### src/rtl/abs_multichannel_ctrl.sv
// rtl/abs_multichannel_ctrl.sv - N-channel ABS pressure-modulation controller with shared recovery pump
// Optional brake debounce: ABS_BRAKE_DEBOUNCE_EN
module abs_multichannel_ctrl #(
    parameter int N_CH        = 4,
    parameter int SPD_W       = 8,
    parameter int SLIP_PCT    = 20,
    parameter int TURN_PCT    = 10,
    parameter int RELEASE_CYC = 3,
    parameter int HOLD_CYC    = 2,
    parameter int REAPPLY_CYC = 2,
    parameter int PUMP_HOLD   = 4,
    parameter int DEB_CYCLES  = 3
) (
    input  logic                  clk,
    input  logic                  reset,
    input  logic [N_CH*SPD_W-1:0] wheel_speed,
    input  logic [SPD_W-1:0]      vehicle_speed,
    input  logic [1:0]            direction,
    input  logic                  brake_signal,
    input  logic                  engine_status,
    output logic [N_CH-1:0]       inlet_close,
    output logic [N_CH-1:0]       outlet_open,
    output logic                  recovery_pump,
    output logic                  dir_fault
);
    localparam int MAXC_A = (RELEASE_CYC > HOLD_CYC) ? RELEASE_CYC : HOLD_CYC;
    localparam int MAXC   = (MAXC_A > REAPPLY_CYC) ? MAXC_A : REAPPLY_CYC;
    localparam int CW     = $clog2(MAXC) + 1;
    localparam int TW     = SPD_W + 7;
    localparam int PW     = $clog2(PUMP_HOLD + 1) + 1;

    if (N_CH < 1 || N_CH > 8 || SLIP_PCT + TURN_PCT > 100 || RELEASE_CYC < 1 ||
        HOLD_CYC < 1 || REAPPLY_CYC < 1 || PUMP_HOLD < 0 || DEB_CYCLES < 1) begin : g_param_check
        $error("abs_multichannel_ctrl: parameter out of range");
    end

    typedef enum logic [2:0] {
        S_NORMAL, S_ANTILOCK, S_RELEASE, S_HOLD, S_REAPPLY
    } state_t;

    state_t          state_q [N_CH];
    state_t          state_d [N_CH];
    logic [CW-1:0]   cnt_q   [N_CH];
    logic [CW-1:0]   cnt_d   [N_CH];
    logic            brk_q, brk_d;
    logic [N_CH-1:0] inlet_close_q, inlet_close_d;
    logic [N_CH-1:0] outlet_open_q, outlet_open_d;
    logic            recovery_pump_q, recovery_pump_d;
    logic [PW-1:0]   pump_tmr_q, pump_tmr_d;
    logic            dir_fault_q, dir_fault_d;
    logic [N_CH-1:0] slip_hi;
    logic [6:0]      thr;
    logic [TW-1:0]   thr_prod;
    logic            go;

`ifdef ABS_BRAKE_DEBOUNCE_EN
    localparam int DW = $clog2(DEB_CYCLES) + 1;
    logic [DW-1:0] deb_cnt_q, deb_cnt_d;

    always_comb begin
        brk_d     = brk_q;
        deb_cnt_d = '0;
        if (brake_signal != brk_q) begin
            if (deb_cnt_q >= DW'(DEB_CYCLES - 1)) brk_d = brake_signal;
            else deb_cnt_d = deb_cnt_q + 1'b1;
        end
    end

    always_ff @(posedge clk or posedge reset) begin
        if (reset) deb_cnt_q <= '0;
        else       deb_cnt_q <= deb_cnt_d;
    end
`else
    always_comb brk_d = brake_signal;
`endif

    assign go = brk_q && engine_status;

    // Threshold side (thr*vehicle) is shared; the diff side is per channel at full width.
    always_comb begin
        thr      = (direction == 2'b01 || direction == 2'b10) ? 7'(SLIP_PCT + TURN_PCT) : 7'(SLIP_PCT);
        thr_prod = TW'(thr) * TW'(vehicle_speed);
        slip_hi  = '0;
        for (int i = 0; i < N_CH; i++) begin
            slip_hi[i] = (vehicle_speed > wheel_speed[i*SPD_W +: SPD_W]) &&
                         ((TW'(vehicle_speed) - TW'(wheel_speed[i*SPD_W +: SPD_W])) * TW'(100) > thr_prod);
        end
    end

    always_comb begin
        for (int i = 0; i < N_CH; i++) begin
            state_d[i] = state_q[i];
            cnt_d[i]   = (cnt_q[i] == {CW{1'b1}}) ? cnt_q[i] : cnt_q[i] + 1'b1;
            if (!go) begin
                state_d[i] = S_NORMAL;
            end else begin
                case (state_q[i])
                    S_NORMAL:   state_d[i] = S_ANTILOCK;
                    S_ANTILOCK: if (slip_hi[i]) state_d[i] = S_RELEASE;
                    S_RELEASE:  if (cnt_q[i] >= CW'(RELEASE_CYC - 1) && !slip_hi[i]) state_d[i] = S_HOLD;
                    S_HOLD: begin
                        if (slip_hi[i])                            state_d[i] = S_RELEASE;
                        else if (cnt_q[i] >= CW'(HOLD_CYC - 1))    state_d[i] = S_REAPPLY;
                    end
                    S_REAPPLY: begin
                        if (slip_hi[i])                            state_d[i] = S_RELEASE;
                        else if (cnt_q[i] >= CW'(REAPPLY_CYC - 1)) state_d[i] = S_ANTILOCK;
                    end
                    default:    state_d[i] = S_NORMAL;
                endcase
            end
            if (state_d[i] != state_q[i] || state_d[i] == S_NORMAL) cnt_d[i] = '0;
        end
    end

    // Outputs decode the next state so valves move on the same edge as the FSM.
    always_comb begin
        inlet_close_d   = '0;
        outlet_open_d   = '0;
        for (int i = 0; i < N_CH; i++) begin
            inlet_close_d[i] = (state_d[i] == S_RELEASE) || (state_d[i] == S_HOLD);
            outlet_open_d[i] = (state_d[i] == S_RELEASE);
        end
        recovery_pump_d = (|inlet_close_d) || (pump_tmr_q != '0);
        if (|inlet_close_d)         pump_tmr_d = PW'(PUMP_HOLD);
        else if (pump_tmr_q != '0)  pump_tmr_d = pump_tmr_q - 1'b1;
        else                        pump_tmr_d = '0;
        dir_fault_d = (direction == 2'b11);
    end

    always_ff @(posedge clk or posedge reset) begin
        if (reset) begin
            for (int i = 0; i < N_CH; i++) begin
                state_q[i] <= S_NORMAL;
                cnt_q[i]   <= '0;
            end
            brk_q           <= 1'b0;
            inlet_close_q   <= '0;
            outlet_open_q   <= '0;
            recovery_pump_q <= 1'b0;
            pump_tmr_q      <= '0;
            dir_fault_q     <= 1'b0;
        end else begin
            for (int i = 0; i < N_CH; i++) begin
                state_q[i] <= state_d[i];
                cnt_q[i]   <= cnt_d[i];
            end
            brk_q           <= brk_d;
            inlet_close_q   <= inlet_close_d;
            outlet_open_q   <= outlet_open_d;
            recovery_pump_q <= recovery_pump_d;
            pump_tmr_q      <= pump_tmr_d;
            dir_fault_q     <= dir_fault_d;
        end
    end

    assign inlet_close   = inlet_close_q;
    assign outlet_open   = outlet_open_q;
    assign recovery_pump = recovery_pump_q;
    assign dir_fault     = dir_fault_q;
endmodule
### config.mk
export PLATFORM = ihp-sg13g2
export DESIGN_NAME = abs_multichannel_ctrl
export DESIGN_NICKNAME = d
export VERILOG_FILES = /design/src/rtl/abs_multichannel_ctrl.sv
export SDC_FILE = /design/constraint.sdc
export NUM_CORES = 1
export LEC_CHECK = 0
export ABC_AREA = 1
export BUFFER_PORTS_ARGS = -buffer_cell sg13g2_buf_2
export CORE_MARGIN = 20
export CORE_UTILIZATION = 50
export DETAILED_ROUTE_END_ITERATION = 6
export GPL_TIMING_DRIVEN = 1
export PLACE_DENSITY = 0.7
export SLEW_MARGIN = 20
export SYNTH_ARGS = -nofsm -noshare
export SYNTH_HDL_FRONTEND = slang
export SYNTH_SLANG_ARGS = --single-unit
### constraint.sdc
create_clock -name clk -period 3.22 [get_ports clk]
set_input_delay 0.644 -clock clk [delete_from_list [all_inputs] [get_ports clk]]
set_output_delay 0.644 -clock clk [all_outputs]
set_load 0.005 [all_outputs]
==> results of run 1 <==
[cells in the final DEF, fill, tap and decap left out, types with 5 or more instances in the layout]
cell      count
nor2_2       14
nand3_1      83
nor2_1      145
inv_1       168
dfrbpq_1     35
buf_4         6
nand2_1     218
inv_2        19
buf_2        66
buf_1       278
nor3_2        9
buf_8        13
nand4_1       9
a22oi_1      12
nor2b_2       5
o21ai_1      57
nor2b_1      31
xnor2_1      99
nand2b_1     46
nor3_1        8
a21oi_1      46
a21oi_2      15
nand3b_1      6
xor2_1       47
nand2_2     101
[cell usage after synthesis, types with 10 or more instances]
cell,n
nand2_1,251
inv_1,166
nor2_1,151
xnor2_1,99
nand3_1,83
nand2_2,68
o21ai_1,57
a21oi_1,51
xor2_1,47
nand2b_1,46
dfrbpq_1,35
nor2b_1,32
inv_2,19
nor3_1,14
a22oi_1,12
a21oi_2,10
[where the power goes]
| part | switching [mW] | total [mW] | internal, mW |
|---|---|---|---|
| clock network | 0.121 | 0.331 | 0.209 |
| registers | 0.0152 | 0.655 | 0.639 |
| logic | 1.50 | 2.73 | 1.23 |
| total | 1.63 | 3.72 | 2.08 |
[how the worst max path moves through the flow]
stage	slack, ns	to	startpoint
floorplan	0.14	cnt_q[0]	vehicle_speed[1]
global placement	-0.08	cnt_q[9]	vehicle_speed[2]
detailed placement	-0.17	cnt_q[9]	direction[1]
CTS	0.01	cnt_q[5]	direction[1]
global route	-0.28	pump_tmr_q[2]	direction[0]
finish	-0.03	recovery_pump	direction[0]
[flip-flops by register name, summed over array words and instances (netlist names)]
register,cells
brk_q,1
cnt_q,12
dir_fault,1
inlet_close,3
outlet_open,4
pump_tmr_q,4
recovery_pump,1
state_q,9
[area by class of cell]
cell class | count | area share [%]
clock inverters | 5 | 0.178
repair buffers | 356 | 18.9
flip-flops and latches | 35 | 11.2
clock buffers | 9 | 1.39
inverters | 186 | 7.05
multi-input cells | 964 | 61.2
[per-stage QoR]
step	util, %	cells	total power, mW
2_1_floorplan	-	1199	2.47
3_3_place_gp	61.3	1503	3.09
3_5_place_dp	61.3	1503	3.14
4_1_cts	62.5	1520	3.49
5_1_grt	65.1	1555	4.04
6_report	65.1	1555	3.72
[layer usage]
| layer | global-route usage (%) | share of wire (%) |
|---|---|---|
| Metal2 | 23.0 | 56 |
| Metal3 | 13.3 | 40 |
| Metal4 | 0.174 | 4.5 |
| Metal5 | 0 | 0 |
[worst max-delay path, delay by kind of cell]
| family | cells | cell delay (ns) |
|---|---|---|
| xor+xnor | 4 | 0.60 |
| buf+inv | 6 | 0.40 |
| simple gates | 22 | 1.54 |
| compound gates | 1 | 0.10 |
[repair_timing]
action | in CTS | in global routing
gates resized for setup | 1 | 70
pin swaps | 3 | 59
setup buffers | 3 | 41
endpoints found under the hold margin | 0 | 0
setup endpoints to repair | 1 | 31
[kinds of logic after synthesis]
| family | Yosys count |
|---|---|
| AND/OR/NAND/NOR | 685 |
| buffers and inverters | 200 |
| XOR/XNOR | 146 |
| AO/OA/AOI/OAI | 133 |
| flip-flops | 35 |
==> results.md, run 1 <==
Run status:
- The run finished, with violations left.
- The checks that failed: negative setup slack.

Drt:
- The Metal2 routed wirelength after detailed routing is 14400 um.
- The remaining antenna violation count is 0.
- After detailed routing, the average wire length per cell comes to 16.7 um.
- The DRC violation total after the first TritonRoute iteration is 365.
- Dividing the detail-routed via count by the number of cells gives 5.13.
- The total via count in the routed design is 7974.
- Detailed routing placed a total of 10400 um of wire on Metal3.
- The routed wire length is 26000 um.
- The number of iterations in the first detailed-routing pass is 4.
- The DRC violation count after routing is 0.
- The Metal4 routed wirelength is 1170 um.

Setup path:
- In this run the register-to-register setup slack is 1.94 ns.
- By instance count, the cell type seen most on the critical path is nand2_2.
- The library cell contributing the largest single delay on the critical path is nand3_1.
- For this run, the slowest stage of the critical path takes 0.16 ns.
- The data arrival time of the worst path is 3.30 ns.
- The type of element launching the critical path is an input pin.
- Along the worst path, the maximum fanout reaches 6.
- The length in cells of the worst reg-to-reg path is 14.
- The setup path with the least slack is of type in -> reg.
- The category of the worst setup path capture point is a register.
- In this run the critical register-to-register path is launched from state_q[1].
- The worst path required time is 3.26 ns.
- In this run the critical register-to-register path is captured at cnt_q[0].

GRT:
- The number of antenna violations at the first check in global routing is 0.
- The largest net degree at the start of global routing is 9.
- Global routing finished with a remaining overflow of 0.
- The first global-routing pass estimated 41800 um of wire.
- The number of global-route vias before repair is 7532.
- The overall track demand over capacity in global routing is 8.85%.

Cells and area:
- The finished layout cell area is 15300 um^2.
- The sequential standard cell area is 1710 um^2.
- The number of nets in the final layout is 1598.
- Summing all multi-input logic gate instances after layout gives 9350 um^2.
- The antenna cell count is 0.
- Counting the fill cells in the layout gives 1389.
- The area growth from synthesis to layout is 26.4%.
- The share of cells above drive strength 1 is 16.5%.

CTS:
- TritonCTS built the clock tree.
- The clock root buffer master is buf_8.
- The number of hold buffers added after CTS was 0.
- The clock reaches the later pin of the worst-skew pair after 0.17 ns.
- In this run, CTS created clock tree buffers numbering 9.
- The maximum level of the CTS H-tree is 3.
- The buffer depth of the longest clock path is 2.
- The count of clock tree sinks is 35.
- The clock transition at the register clock pins on the worst setup and hold paths after CTS is 0.03 ns.

Die:
- The overall die height is 195 um.
- The tap cell count is 0.
- The area of the placeable core is 23400 um^2.
- The die footprint is 38200 um^2.
- The initial utilization of the core area, before any placement, comes to 51.5%.
- The floorplan step set the die width to 195 um.
- The row count is 40.
- For this design the top-level I/O count stands at 56.

Logic synthesis:
- The top cell type by total area after synthesis is nand2_1.
- The warning count from the yosys run is 1.
- The multiplexer share of the synthesized area is 0%.
- The mapped cell area is 12100 um^2.
- By area the synthesized netlist is led by nand2_1, dfrbpq_1, xnor2_1, nor2_1, inv_1.
- The most used flip-flop cell after synthesis is dfrbpq_1.
- Counting flops and latches in the post-synthesis netlist gives 35.
- Counting every net in the synthesized netlist gives 1245.
- The area fraction in and, or, nand and nor cells after synthesis is 47.4%.
- Summing the areas of all compound-gate instances in the mapped netlist gives 10.7% of the synthesized area.
- The count of different cell masters after synthesis is 33.
- Of the synthesized area, sequential elements account for 14.2%.
- A synthesized cell averages 10.1 um^2.
- Summing the areas of all xor and xnor instances in the mapped netlist gives 17.5% of the synthesized area.
- The top-area cell type share of the netlist area is 15.1%.
- The dominant combinational cell family by area after synthesis is simple AND/OR/NAND/NOR gates.
- The post-synthesis instance total is 1199.

Worst hold path:
- The worst hold endpoint is pump_tmr_q[0].
- The startpoint identified for the worst hold timing path is pump_tmr_q[0].
- The number of stages on the worst hold path is 1.
- The tightest min-delay check is of the reg -> reg type.

Timing:
- The number of hold violations in the final report came to 0.
- The max-fanout violation count is 0.
- The slack of the critical path is -0.0315 ns.
- The slew at the pin closest to its max-slew limit is 0.244 ns.
- The final worst-path cycle share is 101%.
- The worst hold slack across all endpoints is 0.287 ns.
- Setup repair after global routing could not meet its margin everywhere.
- After routing, the total negative slack on setup checks comes to -0.0917 ns.
- The clock skew is 0.00348 ns.
- Setup violations remaining at the end of the flow were counted as 6.
- The final max-slew violation count is 0.
- The worst slew margin relative to its limit is 90.3%.
- The maximum clock frequency is 0.308 GHz.
- Subtracting the final worst setup slack from the clock period gives 3.25 ns.

Placed design:
- The worst setup timing slack at the placement stage is -0.174 ns.
- The placer congestion estimate is 0.509.
- The placement-stage cell area is 14400 um^2.
- Detailed placement finished with a half-perimeter wire length of 22100 um.
- The total of buffers placed on input and output ports is 55.

Power and ir drop:
- The leakage power total is 574 nW.
- IR analysis of the VDD net gives a maximum drop of 8100 uV.
- Power spread over the standard cell area amounts to 243 nW/um^2.

Flow run:
- The number of max-capacitance violations reported is 0.
Note: power is estimated with default switching activity, not from simulation.
==> run 2: changes to the inputs <==
- ABC_AREA: 1 -> not set
- PLACE_DENSITY: 0.7 -> 0.68
- SKIP_LAST_GASP: not set -> 1
==> run 2 against run 1 <==
  * The flow still finishes with violations (negative setup slack)
  * Register-to-register slack got worse by 0.18 ns
  * Maximum frequency fell by 4.6%
  * Via count rose by 120%
  * Routed wire length rose by 140%
  * Area after synthesis rose by 81%
  * Non-clock buffer count rose by 640
  * Critical path type unchanged
==> results.md, run 2 <==
Run status:
- The run finished, with violations left.
- The checks that failed: negative setup slack.

Drt:
- The number of iterations in the first detailed-routing pass is 7 (+3).
- The detailed-routed wire length on Metal3 came to 25100 um (+140%).
- The Metal2 routed wirelength after detailed routing is 30000 um (+110%).
- The uppermost layer routed is Metal5.
- The remaining antenna violation count is 0 (unchanged).
- The Metal4 routed wirelength was 6670 um (+470%).
- The DRC violation count after routing is 0 (unchanged).
- The routed length per instance was 22.3 um (+34%).
- The routed wire length came to 62000 um (+140%).
- The total via count in the routed design came to 17800 (+120%).
- The DRC violation total after the first TritonRoute iteration is 1502 (+310%).
- The per-cell via count in the routed design is 6.42 (+25%).

Setup path:
- The longest individual stage delay on the worst path is 0.22 ns (+0.06 ns).
- The type of element launching the critical path is an input pin.
- The maximum fanout count along the critical path is 8 (+2).
- The worst setup path category is in -> reg.
- The worst path required time is 3.27 ns (about the same).
- The critical path goes through buf_8 > xnor2_1 > buf_8 > buf_8 > o21ai_1 > a221oi_1 > xnor2_1 > buf_2 > nand3b_1 > a22oi_1 > buf_1 > nor4_2 > buf_2 > nor4_2 > nor3_2 > nand3_1 > buf_8 > inv_2 > a221oi_1 > a221oi_1 > or2_1 > nand3b_1 > buf_4 > or4_1.
- The category of the worst setup path capture point is a register.
- The data arrival time of the worst path is 3.45 ns (+0.15 ns).
- The slowest stage of the critical path belongs to the cell a221oi_1.
- The startpoint of the lowest-slack register-to-register path is brk_q.
- The minimum setup slack among reg-to-reg paths is 1.76 ns (-0.18 ns).
- The launch point of the worst path is direction[0].
- The most numerous cell type found on the critical path is buf_8.

Placed design:
- The total of buffers placed on input and output ports is 55 (unchanged).
- The total placed cells including tap cells is 2681 (+78%).
- The placement-stage cell area is 26500 um^2 (+85%).
- The detailed placement HPWL came to 51000 um (+130%).
- The placer congestion estimate is 0.528 (+3.8%).
- The worst setup timing slack at the placement stage is -0.486 ns (-0.311 ns).

Logic synthesis:
- The mapped cell area is 21900 um^2 (+81%).
- o21ai_1 is the most common cell in the netlist.
- The post-synthesis net count is 2118 (+70%).
- The top-area cell type share of the netlist area came to 8.58% (-6.5 points).
- The register area share after synthesis is 7.84% (-6.4 points).
- The warning count from the yosys run was 1 (unchanged).
- The average instance area after synthesis is 10.6 um^2 (+4.8%).
- The largest total area in the synthesized netlist belongs to o21ai_1.
- The post-synthesis instance total came to 2072 (+73%).
- Ranked by total cell area, the synthesized netlist is headed by o21ai_1, dfrbpq_1, a21oi_1, xnor2_1, nor2_1.
- The number of register bits inferred by synthesis came to 35 (unchanged).
- In the synthesized netlist the dominant register cell turns out to be dfrbpq_1.
- The count of different cell masters after synthesis is 37 (+12%).
- By count the netlist is led by o21ai_1, nor2_1, buf_1.

Die:
- The chip width is 249 um (+27%).
- The row count was 54 (+35%).
- The number of primary I/O pins came to 56 (unchanged).
- The overall die height came to 249 um (+27%).
- The area of the placeable core is 42600 um^2 (+82%).
- The starting utilization of the core area was 51.3% (-0.20 points).
- The die footprint was 62100 um^2 (+63%).
- The tap cell count is 0 (unchanged).

GRT:
- The overall track demand over capacity in global routing was 12.8% (+3.9 points).
- The global-route wire length before repair is 98400 um (+140%).
- The number of global-route vias before repair is 16200 (+110%).
- The largest net degree at the start of global routing was 9 (unchanged).
- The number of antenna violations at the first check in global routing is 0 (unchanged).
- The final global-route overflow total is 0 (unchanged).

Timing:
- The post-route minimum period was 3.41 ns (+0.155 ns).
- The final worst-path cycle share is 106% (+4.8 points).
- The count of final setup violators is 27 (+21).
- The final max-slew violation count is 0 (unchanged).
- The number of hold violations in the final report was 0 (unchanged).
- The summed negative setup slack over all endpoints is -2.32 ns (-2.22 ns).
- The slack of the critical path is -0.187 ns (-0.155 ns).
- The maximum clock frequency is 0.294 GHz (-4.6%).
- The slew at the pin closest to its max-slew limit came to 0.317 ns (+0.0728 ns).
- The worst hold slack across all endpoints is 0.318 ns (+0.0308 ns).
- The worst slew margin relative to its limit is 87.4% (-2.9 points).
- Setup repair after global routing could not meet its margin everywhere.
- The clock skew came to 0.00155 ns (-0.00194 ns).
- The max-fanout violation count is 0 (unchanged).

CTS:
- The clock root buffer master is buf_8.
- The TritonCTS buffer count is 9 (unchanged).
- TritonCTS built the clock tree.
- The maximum level of the CTS H-tree is 3 (unchanged).
- The count of clock tree sinks came to 35 (unchanged).
- The number of buffers inserted for hold repair after clock tree synthesis is 0 (unchanged).
- The buffer depth of the longest clock path is 2 (unchanged).
- The later-pin clock latency in the skew report is 0.17 ns (about the same).
- The clock transition at the register clock pins on the worst setup and hold paths after CTS is 0.03 ns (about the same).

Power and ir drop:
- The leakage power total is 1060 nW (+85%).
- The power density normalized to cell area was 151 nW/um^2 (-38%).
- The overall power of the completed layout was 4.27 mW (+15%).
- The worst voltage drop across the vdd grid was 4940 uV (-39%).

Cells and area:
- The antenna cell count was 0 (unchanged).
- The number of nets in the final layout is 2817 (+76%).
- The number of flip-flops in the largest register came to 12 (unchanged).
- The end-of-flow core utilization was 66.3% (+1.2 points).
- The most common library cell in the layout ignoring fill and taps is buf_1.
- The largest register by flop count is cnt_q.
- The finished layout cell area is 28300 um^2 (+85%).
- The share of cells above drive strength 1 is 12.7% (-3.8 points).
- The filler-free cell count of the finished design is 2774 (+78%).
- The fill cell total of the finished layout is 2344 (+69%).
- The library cells used most frequently in the layout, excluding fill and tap cells, are buf_1, o21ai_1, nor2_1, buf_2, a21oi_1.
- The largest registers in the layout are cnt_q x12, state_q x9.
- Relative to the synthesized area, the layout overhead comes to 29.2%.

Worst hold path:
- The class of the tightest hold or removal check is reg -> reg.
- The startpoint of the most critical hold path is pump_tmr_q[3].

Flow run:
- The number of max-capacitance violations reported was 0 (unchanged).
[run 2: cell count changes after synthesis, sizes merged, moves of 33 or more]
cell    change
inv       -134
a21oi     +112
and2       +49
or2        +33
a21o       +45
a221oi     +66
nor3       +81
nor2       +35
nor4       +45
nand4      +40
buf       +294
o21ai     +150
a22oi      +56
nand2     -159
[run 2: area by class of cell]
cell class / instances / area (um^2) / area share [%]
Inverter: 52 / 298 / 1.05
Clock inverter: 5 / 27.2 / 0.0963
Timing Repair Buffer: 996 / 8620 / 30.5
Multi-Input combinational cell: 1677 / 17400 / 61.6
Sequential cell: 35 / 1710 / 6.06
Clock buffer: 9 / 212 / 0.751
[run 2: cells by family (layout without fill, tap and decap cells)]
family | after synthesis | in the layout | share of synthesized area [%]
compound gates | 562 | 562 | 26.4
buf+inv | 360 | 1062 | 14.5
simple gates | 958 | 958 | 40.4
mux | 25 | 25 | 2.16
xor+xnor | 132 | 132 | 8.76
flops | 35 | 35 | 7.84
[run 2: final timing paths]
| check | end | cells past startpoint |
|---|---|---|
| min in group asynchronous | cnt_q[4] | 2 |
| worst min-delay path | pump_tmr_q[3] | 2 |
| max in group asynchronous | inlet_close[1] | 5 |
| worst min register to register | pump_tmr_q[3] | 2 |
| worst max-delay path | recovery_pump | 24 |
| worst max register to register | recovery_pump | 9 |
[run 2: critical path: cells and delay by family]
| family | cells | cell delay (ns) |
|---|---|---|
| buffers and inverters | 9 | 0.88 |
| XOR/XNOR | 2 | 0.29 |
| AO/OA/AOI/OAI | 5 | 0.79 |
| AND/OR/NAND/NOR | 8 | 0.85 |
[run 2: routing by layer]
layer / global-route usage (%) / vias to the layer above
Metal2: 32.8 / 7970
Metal5: 0 / -
Metal1: - / 8693
Metal4: 1.25 / 14
Metal3: 18.7 / 1134
[run 2: power breakdown]
part	switching [mW]	internal (mW)	total, mW
combinational	1.74	1.53	3.27
clock	0.116	0.209	0.326
sequential	0.0267	0.642	0.668
[run 2: what timing repair did]
action | CTS | global route
gates cloned | 0 | 0
gates resized for setup | 68 | 69
endpoints found under the hold margin | 0 | 0
setup buffers | 52 | 31
setup endpoints to repair | 31 | 33
pin swaps | 82 | 108
